===== config.mk =====
export PLATFORM = asap7
export DESIGN_NAME = acond_sensores
export DESIGN_NICKNAME = d
export VERILOG_FILES = /design/src/rtl/acond_sensores.sv
export SDC_FILE = /design/constraint.sdc
export NUM_CORES = 1
export LEC_CHECK = 0
export BUFFER_PORTS_ARGS = -buffer_cell BUFx2_ASAP7_75t_R
export CELL_PAD_IN_SITES_DETAIL_PLACEMENT = 0
export CELL_PAD_IN_SITES_GLOBAL_PLACEMENT = 1
export CORE_MARGIN = 2
export CORE_UTILIZATION = 35
export CORNER = TC
export CTS_CLUSTER_DIAMETER = 8
export DETAILED_ROUTE_END_ITERATION = 12
export GPL_ROUTABILITY_DRIVEN = 0
export PLACE_DENSITY = 0.73
export SLEW_MARGIN = 20
export SYNTH_ARGS = -nofsm -noshare
export SYNTH_HDL_FRONTEND = slang
export SYNTH_SLANG_ARGS = --single-unit
export TNS_END_PERCENT = 1

===== constraint.sdc =====
# times in ps, capacitances in fF
create_clock -name clk -period 740 [get_ports clk]
set_input_delay 0 -clock clk [delete_from_list [all_inputs] [get_ports clk]]
set_output_delay 0 -clock clk [all_outputs]
set_load 10 [all_outputs]

===== src/rtl/acond_sensores.sv =====
// Input conditioning ahead of the alarm state machine: two-flop synchronizers,
// per-channel debounce, and a 4-sample current average with a hysteretic over-current flag.
module acond_sensores #(
    parameter int DEB_CYCLES  = 16,
    parameter int UMBRAL_ALTO = 20,
    parameter int UMBRAL_BAJO = 12
) (
    input  logic       clk,
    input  logic       rst,
    input  logic       interruptor_raw,
    input  logic       temp_raw,
    input  logic       humo_raw,
    input  logic [4:0] corriente_raw,
    input  logic       corriente_valid,
    output logic       interruptor,
    output logic       temp,
    output logic       humo,
    output logic [4:0] corriente,
    output logic       corriente_listo,
    output logic       sobrecorriente
);

    localparam logic [15:0] DEB_MAX = 16'(DEB_CYCLES - 1);
    localparam logic [4:0]  ALTO    = 5'(UMBRAL_ALTO);
    localparam logic [4:0]  BAJO    = 5'(UMBRAL_BAJO);

    // Bit 0 = interruptor, bit 1 = temp, bit 2 = humo.
    logic [2:0]  raw_bus;
    logic [2:0]  sync1;
    logic [2:0]  sync2;
    logic [2:0]  deb;
    logic [15:0] cnt [3];

    assign raw_bus = {humo_raw, temp_raw, interruptor_raw};

    always_ff @(posedge clk) begin
        if (!rst) begin
            sync1 <= '0;
            sync2 <= '0;
            deb   <= '0;
            for (int i = 0; i < 3; i++) cnt[i] <= '0;
        end else begin
            sync1 <= raw_bus;
            sync2 <= sync1;
            for (int i = 0; i < 3; i++) begin
                if (sync2[i] == deb[i]) begin
                    cnt[i] <= '0;
                end else if (cnt[i] == DEB_MAX) begin
                    deb[i] <= sync2[i];
                    cnt[i] <= '0;
                end else begin
                    cnt[i] <= cnt[i] + 16'd1;
                end
            end
        end
    end

    assign interruptor = deb[0];
    assign temp        = deb[1];
    assign humo        = deb[2];

    // corriente_valid is a one-cycle strobe with no back-pressure: every
    // strobed sample is accepted, and yields exactly one corriente_listo pulse
    // on the following edge.
    logic [4:0] win [4];
    logic [6:0] sum;
    logic       valid_d;
    logic [4:0] avg;

    assign avg = sum[6:2];

    always_ff @(posedge clk) begin
        if (!rst) begin
            for (int i = 0; i < 4; i++) win[i] <= '0;
            sum     <= '0;
            valid_d <= 1'b0;
        end else begin
            valid_d <= corriente_valid;
            if (corriente_valid) begin
                win[0] <= corriente_raw;
                for (int i = 1; i < 4; i++) win[i] <= win[i-1];
                // Max 4*31 = 124 fits in 7 bits, so no overflow.
                sum <= sum + 7'(corriente_raw) - 7'(win[3]);
            end
        end
    end

    always_ff @(posedge clk) begin
        if (!rst) begin
            corriente       <= '0;
            corriente_listo <= 1'b0;
            sobrecorriente  <= 1'b0;
        end else begin
            corriente_listo <= valid_d;
            if (valid_d) begin
                corriente <= avg;
                if (avg >= ALTO)
                    sobrecorriente <= 1'b1;
                else if (avg <= BAJO)
                    sobrecorriente <= 1'b0;
            end
        end
    end

endmodule


==> run summary, run 1 <==
The flow ran to the end, and the final reports show no timing, DRC or antenna violations. Once layout is complete, the utilization of the core stands at 40.0%. STA classifies the critical path startpoint as a flop. Summed over all failing endpoints, the final setup total negative slack is 0 ps. The clock reaches the later pin of the worst-skew pair after 65 ps. In this run the tool buffered the top-level ports with 20 buffer cells. The M3 layer wire length in the routed design is 409 um.

Setup violations remaining at the end of the flow were counted as 0. The number of nets at the end of the flow came out at 479. Synthesis instantiated 26 different standard cells from the library. The number of nets with antenna violations after detailed routing came out at 0. The portion of the clock cycle consumed by the worst path in the final layout is 53.4%. The number of global-route vias before repair came out at 3397. Synthesis handed over a netlist of 418 instances. The number of design rule violations left after detail routing is 0. The total global-route track usage came out at 3.85%.

The share of layout cells above drive strength 1 came out at 33.3%. The worst register-to-register path begins at sum[2]. After floorplanning, the core was sized to cover 162 um^2.

The average vias per placed instance is 6.32. The TritonCTS sink count came out at 92. In this run the static leakage power is 55.4 nW.

The worst clock skew is 4.04 ps. Summing every instance area after synthesis gives 57.9 um^2. Entering global routing, the biggest net connects 51 pins. The capture point of the worst reg-to-reg path is sum[5]. For this run, the number of standard cells in the final layout without fillers is 562. In the synthesized netlist the dominant register cell turns out to be DFFHQNx1_ASAP7_75t_R. The global-route wire length before repair came out at 1470 um.

Counting instances in the post-synthesis netlist gives the leading cell types as 92 x DFFHQNx1_ASAP7_75t_R, 60 x NAND2x1_ASAP7_75t_R, 50 x AND3x1_ASAP7_75t_R. The cell row count came out at 47. Summed over all layers, the global routing overflow is 0.

In this run the clock root is driven by a BUFx4_ASAP7_75t_R. The CTS clock-pin slew for the worst setup and hold paths came out at 27 ps. Post-CTS repair changed the size of 0 cells. From bottom edge to top edge, the die measures 16.9 um. The worst register-to-register path has a setup slack of 345 ps. The worst pin sits at a relative slew slack of 48.0%. The antenna cell count came out at 0. The effective utilization at floorplan is 35.7%. For this block, the routed nets add up to 860 um of wire.

The H-tree generated during clock tree synthesis spans 3 levels. During I/O placement, the number of pins put on the boundary was 21. The most common cell in the synthesized netlist is DFFHQNx1_ASAP7_75t_R. The area enclosed by the die boundary is 284 um^2. The power per cell area came out at 4690 mW/mm^2. Along the worst path, the maximum fanout reaches 6.

The number of DRC markers in iteration 0 is 114. The total count of hold-check failures in the final report is 0. The die is 16.9 um wide. Counting along the longest clock path gives a buffer depth of 2. A synthesized cell averages 0.139 um^2. The M4 wire length is 55 um.

Setup repair after global routing left no endpoint under its margin. The worst hold path belongs to the class in2reg. The worst setup path endpoint is sum[5]. The worst endpoint required time came out at 794 ps. The worst IR drop on VDD is 0.00135 V.

The most critical setup path has its startpoint at sum[2]. The worst setup path is of the reg2reg kind. Post-CTS timing repair inserted 0 buffers for setup.

The worst setup path is captured at a flop. The top cell type by total area after synthesis is DFFHQNx1_ASAP7_75t_R. The number of clock buffers inserted by TritonCTS is 9. Counting tap cells, the placed design contains a total of 517 instances. The max-slew violation count came out at 0. For this run, asynchronously set or reset flops after synthesis account for 0%. The sequential fraction of the synthesis area came out at 46.3%. The number of synthesized register bits came out at 92. The proportion of netlist area held by the largest area contributor is 46.3%. The tool flagged a number of max-cap violations equal to 0. The synthesis-to-finish area growth is 12.3%.

The routed length on M2 is 380 um. The worst hold slack across all endpoints came out at 4.16 ps. The slew at the pin closest to its max-slew limit came out at 166 ps. The first-pass detailed-route iteration total came out at 2. The via count is 3550.

Timing would allow up to 2530 MHz. The half-perimeter wire length after placement is 596 um. Sorting the synthesized cells by area gives the leading types as DFFHQNx1_ASAP7_75t_R 46%, NAND2x1_ASAP7_75t_R 9.1%, AND3x1_ASAP7_75t_R 7.6%. For the worst flop-to-flop path, the logic depth is 7.

The endpoint arrival time on the critical path came out at 449 ps. The count of warnings emitted by yosys is 1. TritonCTS built the clock tree. The final routed wire length divided by cell count came out at 1.53 um. The post-route minimum period came out at 395 ps. The net count after synthesis is 434.
-- how the worst min path moves through the flow --
stage | startpoint | endpoint | slack, ps | cells past startpoint
final | rst | cnt[0][1] | 4 | 2
after global routing | corriente_raw[0] | win[0][0] | 5 | 4
after CTS | corriente_raw[4] | win[0][4] | 1 | 4
after detailed placement | temp_raw | sync1[1] | 23 | 2
after global placement | temp_raw | sync1[1] | 23 | 2
after floorplan | interruptor_raw | sync1[0] | 6 | 1
-- power breakdown --
group | leakage [nW] | total [W] | switching [W] | internal, W
Combinational | 32.9 | 0.0000562 | 0.0000261 | 0.0000301
Clock | 2.17 | 0.0000886 | 0.0000489 | 0.0000397
Sequential | 20.4 | 0.000160 | 0.00000598 | 0.000154
-- metal layers --
metal / up-vias / GRT usage [%] / share of wire [%]
M3: 107 / 7.44 / 48
M5: 0 / 0.785 / 1.5
M2: 1917 / 8.49 / 44
M4: 17 / 2.02 / 6.4
M1: 1509 / - / -
M7: - / 0 / 0
M6: 0 / 0 / 0
-- state kept, by name (all words and copies together) (netlist names) --
name,count
cnt,48
sync2,3
sync1,3
corriente,5
sobrecorriente,1
sum,7
win,20
corriente_listo,1
valid_d,1
deb,3
-- stage by stage --
stage               cell area (um^2)  power (W)  setup WS (ps)
floorplan                       57.9   0.000215            365
global placement                61.0   0.000220            349
detailed placement              61.0   0.000220            344
CTS                             64.7   0.000306            343
global route                    65.0   0.000315            331
finish                          65.0   0.000305            345
-- critical path: stages (launching register included) --
cell,delay (ps)
DFFHQNx1_ASAP7_75t_R,70
FAx1_ASAP7_75t_R,106
AND2x2_ASAP7_75t_R,44
OR4x1_ASAP7_75t_R,40
OA211x2_ASAP7_75t_R,42
OR4x1_ASAP7_75t_R,44
AND3x1_ASAP7_75t_R,23
NOR3x1_ASAP7_75t_R,14
-- timing repair --
action / 4_1_cts / 5_1_grt
endpoints found under the setup margin: 0 / 0
hold buffers: 26 / 1
hold endpoints to repair: 11 / 1
-- cell usage in the layout, fill, tap and decap left out, drive strengths merged, types with 4 or more instances in the layout --
| cell | instances |
|---|---|
| DFFHQN | 92 |
| INV | 41 |
| NAND2 | 60 |
| OR2 | 14 |
| FA | 5 |
| XNOR2 | 7 |
| OR4 | 12 |
| NOR2 | 4 |
| OR3 | 12 |
| XOR2 | 13 |
| AND2 | 16 |
| OAI21 | 10 |
| BUF | 63 |
| OA211 | 34 |
| AND3 | 50 |
| AND4 | 14 |
| OR5 | 4 |
-- cell families after synthesis --
logic type | count (synthesis) | share of synthesized area, %
simple gates | 187 | 29.2
compound gates | 57 | 11.6
flops | 92 | 46.3
buf+inv | 54 | 4.83
fa+ha+maj | 8 | 2.44
xor+xnor | 20 | 5.54
-- cell type report --
type / count / area (um^2)
fillers: 774 / 97.4
multi-input cells: 272 / 28.3
flip-flops and latches: 92 / 26.8
repair buffers: 49 / 3.72
well taps: 94 / 2.74
inverters: 39 / 1.71
clock buffers: 14 / 1.59
clock inverters: 2 / 0.175
Power figures use the tool's default switching activity.
==> run 2: changes to the inputs <==
--- a/config.mk
+++ b/config.mk
@@ -5,6 +5,7 @@
 export SDC_FILE = /design/constraint.sdc
 export NUM_CORES = 1
 export LEC_CHECK = 0
+export ABC_AREA = 1
 export BUFFER_PORTS_ARGS = -buffer_cell BUFx2_ASAP7_75t_R
 export CELL_PAD_IN_SITES_DETAIL_PLACEMENT = 0
 export CELL_PAD_IN_SITES_GLOBAL_PLACEMENT = 1
@@ -14,7 +15,7 @@
 export CTS_CLUSTER_DIAMETER = 8
 export DETAILED_ROUTE_END_ITERATION = 12
 export GPL_ROUTABILITY_DRIVEN = 0
-export PLACE_DENSITY = 0.73
+export PLACE_DENSITY = 0.74
 export SLEW_MARGIN = 20
 export SYNTH_ARGS = -nofsm -noshare
 export SYNTH_HDL_FRONTEND = slang
==> constraint.sdc (replaced) <==
# times in ps, capacitances in fF
create_clock -name clk -period 410 [get_ports clk]
set_input_delay 0 -clock clk [delete_from_list [all_inputs] [get_ports clk]]
set_output_delay 0 -clock clk [all_outputs]
set_load 10 [all_outputs]
==> run 2 against run 1 <==
Effect of this change: sequential cell count stayed put; sequential power grew 76%; synthesized area is 8.9% higher; critical path depth grew 1; non-clock buffer count is the same; first-iteration DRC count is 19% lower; final cell count grew 13%; setup slack got worse by 240 ps; wire length up 7.4%; clock skew rose by 0.54 ps; clock-buffer cell count fell by 1; die area grew 6.7%; critical endpoint is now sum[6]; highest routed layer unchanged.
==> run summary, run 2 <==
The post-route minimum period came out at 305 ps (-89.6 ps). The cell at the root of the clock tree is BUFx4_ASAP7_75t_R. The share of the synthesized netlist area taken by xor and xnor gates is 1.53% (-4.0 points). Setup repair after global routing left no endpoint under its margin. The maximum frequency from static timing analysis came out at 3280 MHz (+29%). The final-report setup violation count is 0 (unchanged). The worst IR drop on VDD came to 0.00219 V (+62%).

The H-tree depth was 3 (unchanged). The sequential fraction of the synthesis area came out at 42.5% (-3.8 points). The cell row count is 49 (+4.3%). The antenna cell count is 0 (unchanged).

The worst setup path is captured at a flop. The tightest min-delay check is of the in2reg type. The global route total overflow came to 0 (unchanged).

Leaving out fill and tap cells, the most frequent cells in the layout are 94 x INVx1_ASAP7_75t_R, 92 x DFFHQNx1_ASAP7_75t_R, 49 x BUFx2_ASAP7_75t_R, 46 x NAND2x1_ASAP7_75t_R, 32 x AND3x1_ASAP7_75t_R. The biggest area contributor in the post-synthesis netlist is DFFHQNx1_ASAP7_75t_R. The endpoint arrival time on the critical path came out at 359 ps (-90 ps). In this run the most critical hold path is launched from temp_raw. The fraction of registers with async set/reset is 0% (unchanged). The instance count of the mapped netlist was 486 (+16%). The number of synthesized register bits came to 92 (unchanged). The average instance area after synthesis is 0.130 um^2 (-6.3%). The clock network latency to the later pin of the worst-skew pair came to 66 ps (about the same). The post-placement worst setup slack is 104 ps (-240 ps).

The share of the synthesized area in compound gates (AO/OA/AOI/OAI) is 17.5% (+5.8 points). STA classifies the critical path startpoint as a flop. The number of nets at the end of the flow is 551 (+15%). The post-synthesis share of cell area spent on and, or, nand and nor gates came out at 28.4% (-0.79 points).

The height of the die was 17.4 um (+3.3%). The maximum count of clock buffers along a single path is 2 (unchanged). The portion of the clock cycle consumed by the worst path in the final layout was 74.5% (+21 points).

The number of design rule violations left after detail routing is 0 (unchanged). In the final layout, the registers with the most flip-flops are cnt (48), win (20), sum (7). By startpoint and endpoint, the worst setup path is classified as reg2reg. The net count after synthesis came out at 502 (+16%). The CTS clock-pin slew for the worst setup and hold paths is 28 ps (about the same).

The total negative setup slack is 0 ps (unchanged). The number of global-route vias before repair came out at 3722 (+9.6%). The number of flip-flops in the largest register is 48 (unchanged). The number of buffers inserted by post-CTS setup repair came out at 0 (unchanged).

The total global-route track usage came out at 3.89% (+0.034 points). The effective utilization at floorplan is 35.7% (+0.077 points). The leading cell type in the layout, fill and taps excluded is INVx1_ASAP7_75t_R. The number of ports placed on the die boundary came out at 21 (unchanged). The total count of hold-check failures in the final report is 0 (unchanged). The number of maximum-capacitance constraint violations came out at 0 (unchanged). The core box area is 176 um^2 (+8.7%).

For hold timing, the worst endpoint is sync1[1]. The run finished with clean final reports. TritonCTS built the clock tree.

The number of nets with antenna violations after detailed routing was 0 (unchanged). The max-slew violation count came out at 0 (unchanged). The synthesis-to-finish area growth came out at 11.6%. By area, the combinational part of the netlist is dominated by simple AND/OR/NAND/NOR gates. The average vias per placed instance is 6.04 (-4.4%). The most used flip-flop cell after synthesis is DFFHQNx1_ASAP7_75t_R. The count of warnings emitted by yosys came out at 1 (unchanged). The worst register-to-register path begins at sum[1]. The standby leakage power came to 58.3 nW (+5.2%). The path depth of the worst reg2reg path is 8 (+1).

The setup slack of the most critical reg-to-reg path came out at 105 ps (-240 ps). The area enclosed by the die boundary came out at 304 um^2 (+6.7%). The half-perimeter wire length after placement was 683 um (+15%). The largest net degree at the start of global routing came out at 29 (-43%).

The global-route wire length before repair came out at 1590 um (+7.8%). The most common cell in the synthesized netlist is INVx1_ASAP7_75t_R. In the post-synthesis netlist, the biggest area contributors are DFFHQNx1_ASAP7_75t_R 43%, INVx1_ASAP7_75t_R 6.5%, NAND2x1_ASAP7_75t_R 6.4%. The count of different cell masters after synthesis is 38 (+46%).

The number of buffers added on ports is 20 (unchanged). The number of clock buffers inserted by TritonCTS is 9 (unchanged). The instance count along the most critical hold path was 5 (+3). The maximum fanout count along the critical path is 3 (-3). The post-synthesis instance area is 63.1 um^2 (+8.9%). The headroom to the max-slew limit is 54.7% (+6.7 points). The power per cell area is 7600 mW/mm^2 (+62%). cnt holds more flip-flops than any other register. The worst clock skew came out at 4.58 ps (+0.539 ps). The smallest setup slack after layout is 105 ps (-240 ps). The slew at the pin closest to its max-slew limit came to 145 ps (-21.5 ps). In this run the critical register-to-register path is captured at sum[6]. In the synthesized netlist, the cells that appear most often are 94 x INVx1_ASAP7_75t_R, 92 x DFFHQNx1_ASAP7_75t_R, 46 x NAND2x1_ASAP7_75t_R. The worst endpoint required time was 463 ps (-330 ps). The share of synthesized cell area in full adder, half adder and majority cells came to 1.83% (-0.62 points). The share of layout cells above drive strength 1 came out at 26.2% (-7.2 points). The via count is 3845 (+8.3%). The die boundary width came to 17.4 um (+3.3%).

The proportion of netlist area held by the largest area contributor came out at 42.5% (-3.8 points). The final routed wire length divided by cell count was 1.45 um (-5.2%). The first-pass detailed-route iteration total is 2 (unchanged). The TritonCTS sink count came out at 92 (unchanged). The aggregate routed wire length is 924 um (+7.4%). The number of DRC markers in iteration 0 is 92 (-19%).
run 2: report_power, final:
part	switching, W	internal (W)	leakage (nW)
Clock	0.0000877	0.0000823	2.46
Sequential	0.00000719	0.000275	20.3
Combinational	0.0000458	0.0000370	35.5
run 2: worst max-delay path by stage:
stage	start	end	slack (ps)	cells past startpoint
finish	sum[1]	sum[6]	105	8
global route	sum[1]	sum[6]	90	8
CTS	sum[1]	sum[6]	104	8
detailed placement	sum[1]	sum[6]	104	8
global placement	sum[1]	sum[6]	110	8
floorplan	sum[1]	sum[6]	119	8
run 2: timing repair:
action / 4_1_cts / 5_1_grt
hold endpoints to repair: 21 / 1
resized for setup: 0 / 0
hold buffers: 28 / 1
run 2: kinds of logic (layout without fill, tap and decap cells):
logic type	after synthesis	after routing
xor+xnor	6	6
flops	92	92
compound gates	96	96
buf+inv	106	159
simple gates	180	180
fa+ha+maj	6	6
run 2: area by class of cell:
type                            count  area [um^2]
Fill cell                         873          106
Multi-Input combinational cell    288         31.1
Sequential cell                    92         26.8
Inverter                           95         4.18
Timing Repair Buffer               49         3.57
Tap cell                           98         2.86
Clock buffer                       13         1.74
Clock inverter                      2        0.146
run 2: through the flow:
step                util (%)  total power, W  hold slack [ps]  cells  cell area, um^2
finish                  39.9        0.000535             3.34    637             70.4
global route            39.9        0.000551            0.221    637             70.4
CTS                     39.8        0.000538            0.271    636             70.3
detailed placement      37.6        0.000372             23.1    593             66.4
global placement        37.6        0.000371             23.0    593             66.4
floorplan                  -        0.000364             6.05    486             63.1
run 2: metal layers:
layer  part of all wire [%]  global-route usage (%)  vias to the layer above  wire length (um)
M5                      1.4                   0.731                        0                13
M6                        0                       0                        0                 0
M2                       43                    8.40                     2073               399
M1                        -                       -                     1643                 -
M4                      5.7                    1.87                       24                53
M3                       50                    7.85                      105               458
M7                        0                       0                        -                 0
run 2: worst max-delay path, cell delays in order (launching register included):
cell                  delay, ps
DFFHQNx1_ASAP7_75t_R         66
FAx1_ASAP7_75t_R             57
INVx1_ASAP7_75t_R            24
FAx1_ASAP7_75t_R             26
INVx1_ASAP7_75t_R            21
OR3x1_ASAP7_75t_R            37
AO21x1_ASAP7_75t_R           27
AND2x2_ASAP7_75t_R           22
OAI21x1_ASAP7_75t_R          11
==> run 3: changes to the inputs <==
--- a/config.mk
+++ b/config.mk
@@ -15,7 +15,7 @@
 export CTS_CLUSTER_DIAMETER = 8
 export DETAILED_ROUTE_END_ITERATION = 12
 export GPL_ROUTABILITY_DRIVEN = 0
-export PLACE_DENSITY = 0.74
+export PLACE_DENSITY = 0.76
 export SLEW_MARGIN = 20
 export SYNTH_ARGS = -nofsm -noshare
 export SYNTH_HDL_FRONTEND = slang
==> constraint.sdc (replaced) <==
# times in ps, capacitances in fF
create_clock -name clk -period 260 [get_ports clk]
set_input_delay 0 -clock clk [delete_from_list [all_inputs] [get_ports clk]]
set_output_delay 0 -clock clk [all_outputs]
set_load 10 [all_outputs]
==> run 3 against run 2 <==
Effect of this change: the run now ends with negative setup slack unresolved; design area increased by 5.0%; global-route usage increased by 0.16 points; non-clock buffer count increased by 36; sequential power increased by 57%; wire length increased by 1.9%; power increased by 67%; sequential cell count unchanged; sequential share of layout area decreased by 1.8 points; highest routed layer unchanged.
==> run summary, run 3 (same netlist as run 2, synthesis figures left out) <==
The first-pass detailed-route iteration total is 3 (+1). The worst setup path is launched from a flop. The type of the worst setup path is reg2reg. The standby leakage power came out at 64.8 nW (+11%). The number of flip-flops in the largest register is 48 (unchanged).

The antenna cell count came to 0 (unchanged). The global-route wire length before repair came out at 1650 um (+4.1%). The origin of the worst min-delay path is corriente_raw[2].

The number of placed instances, taps included is 625 (+5.4%). The aggregate routed wire length is 942 um (+1.9%). The worst IR drop on VDD came out at 0.00388 V (+78%).

The worst hold path belongs to the class in2reg. The die boundary width is 17.4 um (unchanged). The via count is 3898 (+1.4%). The number of ports placed on the die boundary came out at 21 (unchanged). The clock network fraction of total power was 33.2% (+1.4 points). The filler cell count in the final layout is 850 (-2.6%). The maximum count of clock buffers along a single path came out at 2 (unchanged).

The internal power contribution is 0.000661 W (+68%). The final-report setup violation count is 4 (+4). The endpoint arrival time on the critical path is 355 ps (-4 ps). The global route total overflow came out at 0 (unchanged). The height of the die came out at 17.4 um (unchanged). The leading cell type in the layout, fill and taps excluded is INVx1_ASAP7_75t_R. The portion of the clock cycle consumed by the worst path in the final layout is 113% (+38 points). The CTS clock-pin slew for the worst setup and hold paths is 28 ps (about the same). The core box area came out at 176 um^2 (unchanged). The post-placement cell area is 69.2 um^2 (+4.3%).

The slew at the pin closest to its max-slew limit came to 89.7 ps (-55.3 ps). The worst hold path terminates at win[0][2]. The total count of hold-check failures in the final report came out at 0 (unchanged). The final routed wire length divided by cell count came to 1.40 um (-3.6%). The switching power as a share of total power came out at 25.9% (-0.38 points). The maximum frequency from static timing analysis came out at 3410 MHz (+4.0%). The cell at the root of the clock tree is BUFx4_ASAP7_75t_R.

TritonCTS built the clock tree. The total global-route track usage came out at 4.04% (+0.16 points). The cell row count came out at 49 (unchanged). The effective utilization at floorplan is 35.7% (unchanged). The share of power burned in registers was 49.7% (-3.0 points). The share of layout cells above drive strength 1 is 31.3% (+5.1 points).

The half-perimeter wire length after placement came out at 708 um (+3.7%). The setup slack of the most critical reg-to-reg path came out at -34 ps (-138 ps). In the layout the commonest cells are 93 x INVx1_ASAP7_75t_R, 92 x DFFHQNx1_ASAP7_75t_R, 51 x BUFx2_ASAP7_75t_R, 46 x NAND2x1_ASAP7_75t_R, 33 x BUFx3_ASAP7_75t_R. The TritonCTS sink count is 92 (unchanged).

The number of DRC markers in iteration 0 came to 65 (-29%). The worst clock skew was 5.36 ps (+0.780 ps). The number of maximum-capacitance constraint violations came out at 0 (unchanged). STA classifies the critical path endpoint as a flop.

More flip-flops sit in one register than any other, and that register is cnt. The post-route core utilization was 41.9% (+2.0 points). The capture point of the worst reg-to-reg path is sum[6]. The area enclosed by the die boundary is 304 um^2 (unchanged). The maximum fanout count along the critical path is 3 (unchanged).

The path depth of the worst reg2reg path is 10 (+2). The clock network latency to the later pin of the worst-skew pair is 66 ps (about the same). The net switching power came to 0.000231 W (+64%). The worst endpoint required time came out at 321 ps (-142 ps). The post-route minimum period is 294 ps (-11.6 ps). The proportion of power drawn by combinational gates came out at 17.1% (+1.6 points). In the final layout, the registers with the most flip-flops are cnt (48), win (20), sum (7).

The number of global-route vias before repair is 3944 (+6.0%). The instance count along the most critical hold path is 5 (unchanged). The smallest setup slack after layout came out at -33.6 ps (-138 ps). The largest net degree at the start of global routing is 29 (unchanged). The post-placement worst setup slack came to -38.8 ps (-143 ps). The total area of multi-input combinational cells is 31.1 um^2 (about the same). The H-tree depth is 3 (unchanged). The area taken by flip-flops and latches came out at 26.8 um^2 (unchanged). The run finished, with violations left. The number of clock buffers inserted by TritonCTS is 9 (unchanged). The headroom to the max-slew limit came out at 72.0% (+17 points).

The number of nets with antenna violations after detailed routing came out at 0 (unchanged). The power per cell area came to 12100 mW/mm^2 (+59%). The number of design rule violations left after detail routing is 0 (unchanged).

The number of buffers added on ports was 20 (unchanged). The total negative setup slack came out at -101 ps (-101 ps). The max-slew violation count came out at 0 (unchanged).

The average vias per placed instance was 5.78 (-4.2%). The checks that failed: negative setup slack. The post-layout instance count excluding filler cells is 674 (+5.8%). The synthesis-to-finish area growth came out at 17.2%.

The worst register-to-register path begins at win[3][1]. Setup repair after global routing could not meet its margin everywhere. The area of all placed cells without fillers came out at 73.9 um^2 (+5.0%). The number of nets at the end of the flow is 587 (+6.5%).
-- run 3: cell count changes in the layout (fill, tap and decap cells not counted), sizes merged --
cell	change
BUF	+37
-- run 3: how the worst max path moves through the flow --
| stage | startpoint | end | slack (ps) | cells past startpoint |
|---|---|---|---|---|
| 4_1_cts | win[3][1] | sum[6] | -34 | 10 |
| 3_3_place_gp | win[3][1] | sum[6] | -36 | 9 |
| 3_5_place_dp | win[3][1] | sum[6] | -39 | 9 |
| 2_1_floorplan | win[3][1] | sum[6] | -27 | 9 |
| 5_1_grt | win[3][1] | sum[6] | -45 | 10 |
| 6_report | win[3][1] | sum[6] | -34 | 10 |
-- run 3: per-layer routing --
layer,vias up,track usage [%],wire length [um]
M1,1716,-,-
M2,2079,8.49,405
M3,79,8.33,470
M4,24,1.60,46
M5,0,1.18,20
M6,0,0,0
M7,-,0,0
-- run 3: critical path, stage by stage (launching register included) --
cell and delay [ps]:
DFFHQNx1_ASAP7_75t_R 56, INVx2_ASAP7_75t_R 15, FAx1_ASAP7_75t_R 48, INVx1_ASAP7_75t_R 23, FAx1_ASAP7_75t_R 25, INVx1_ASAP7_75t_R 17, OR3x1_ASAP7_75t_R 35, AO21x1_ASAP7_75t_R 26
BUFx3_ASAP7_75t_R 19, OAI21x1_ASAP7_75t_R 12, OAI21x1_ASAP7_75t_R 11
-- run 3: power by group through the flow --
| stage | clock [W] | sequential [W] | combinational, W |
|---|---|---|---|
| 4_1_cts | 0.000303 | 0.000444 | 0.000153 |
| 3_3_place_gp | 0 | 0.000462 | 0.000141 |
| 3_5_place_dp | 0 | 0.000462 | 0.000142 |
| 6_report | 0.000296 | 0.000443 | 0.000152 |
| 2_1_floorplan | 0 | 0.000459 | 0.000114 |
| 5_1_grt | 0.000316 | 0.000444 | 0.000161 |
-- run 3: layout make-up --
cell class	count	area share, %
sequential	92	36.3
multi-input combinational	288	42.0
clock buffer	14	2.70
clock inverter	2	0.296
timing repair buffer	85	9.13
inverter	95	5.68
tap	98	3.87
-- run 3: what timing repair did --
action | 4_1_cts | 5_1_grt
setup endpoints to repair | 4 | 10
setup buffers | 2 | 0
pin swaps | 4 | 1
gates resized for setup | 2 | 0
endpoints found under the hold margin | 29 | 0
hold buffers | 31 | 0
-- run 3: stage by stage --
step	hold slack, ps	power [W]
2_1_floorplan	6.05	0.000574
3_3_place_gp	22.9	0.000603
3_5_place_dp	23.1	0.000604
4_1_cts	2.11	0.000901
5_1_grt	2.86	0.000920
6_report	6.32	0.000892
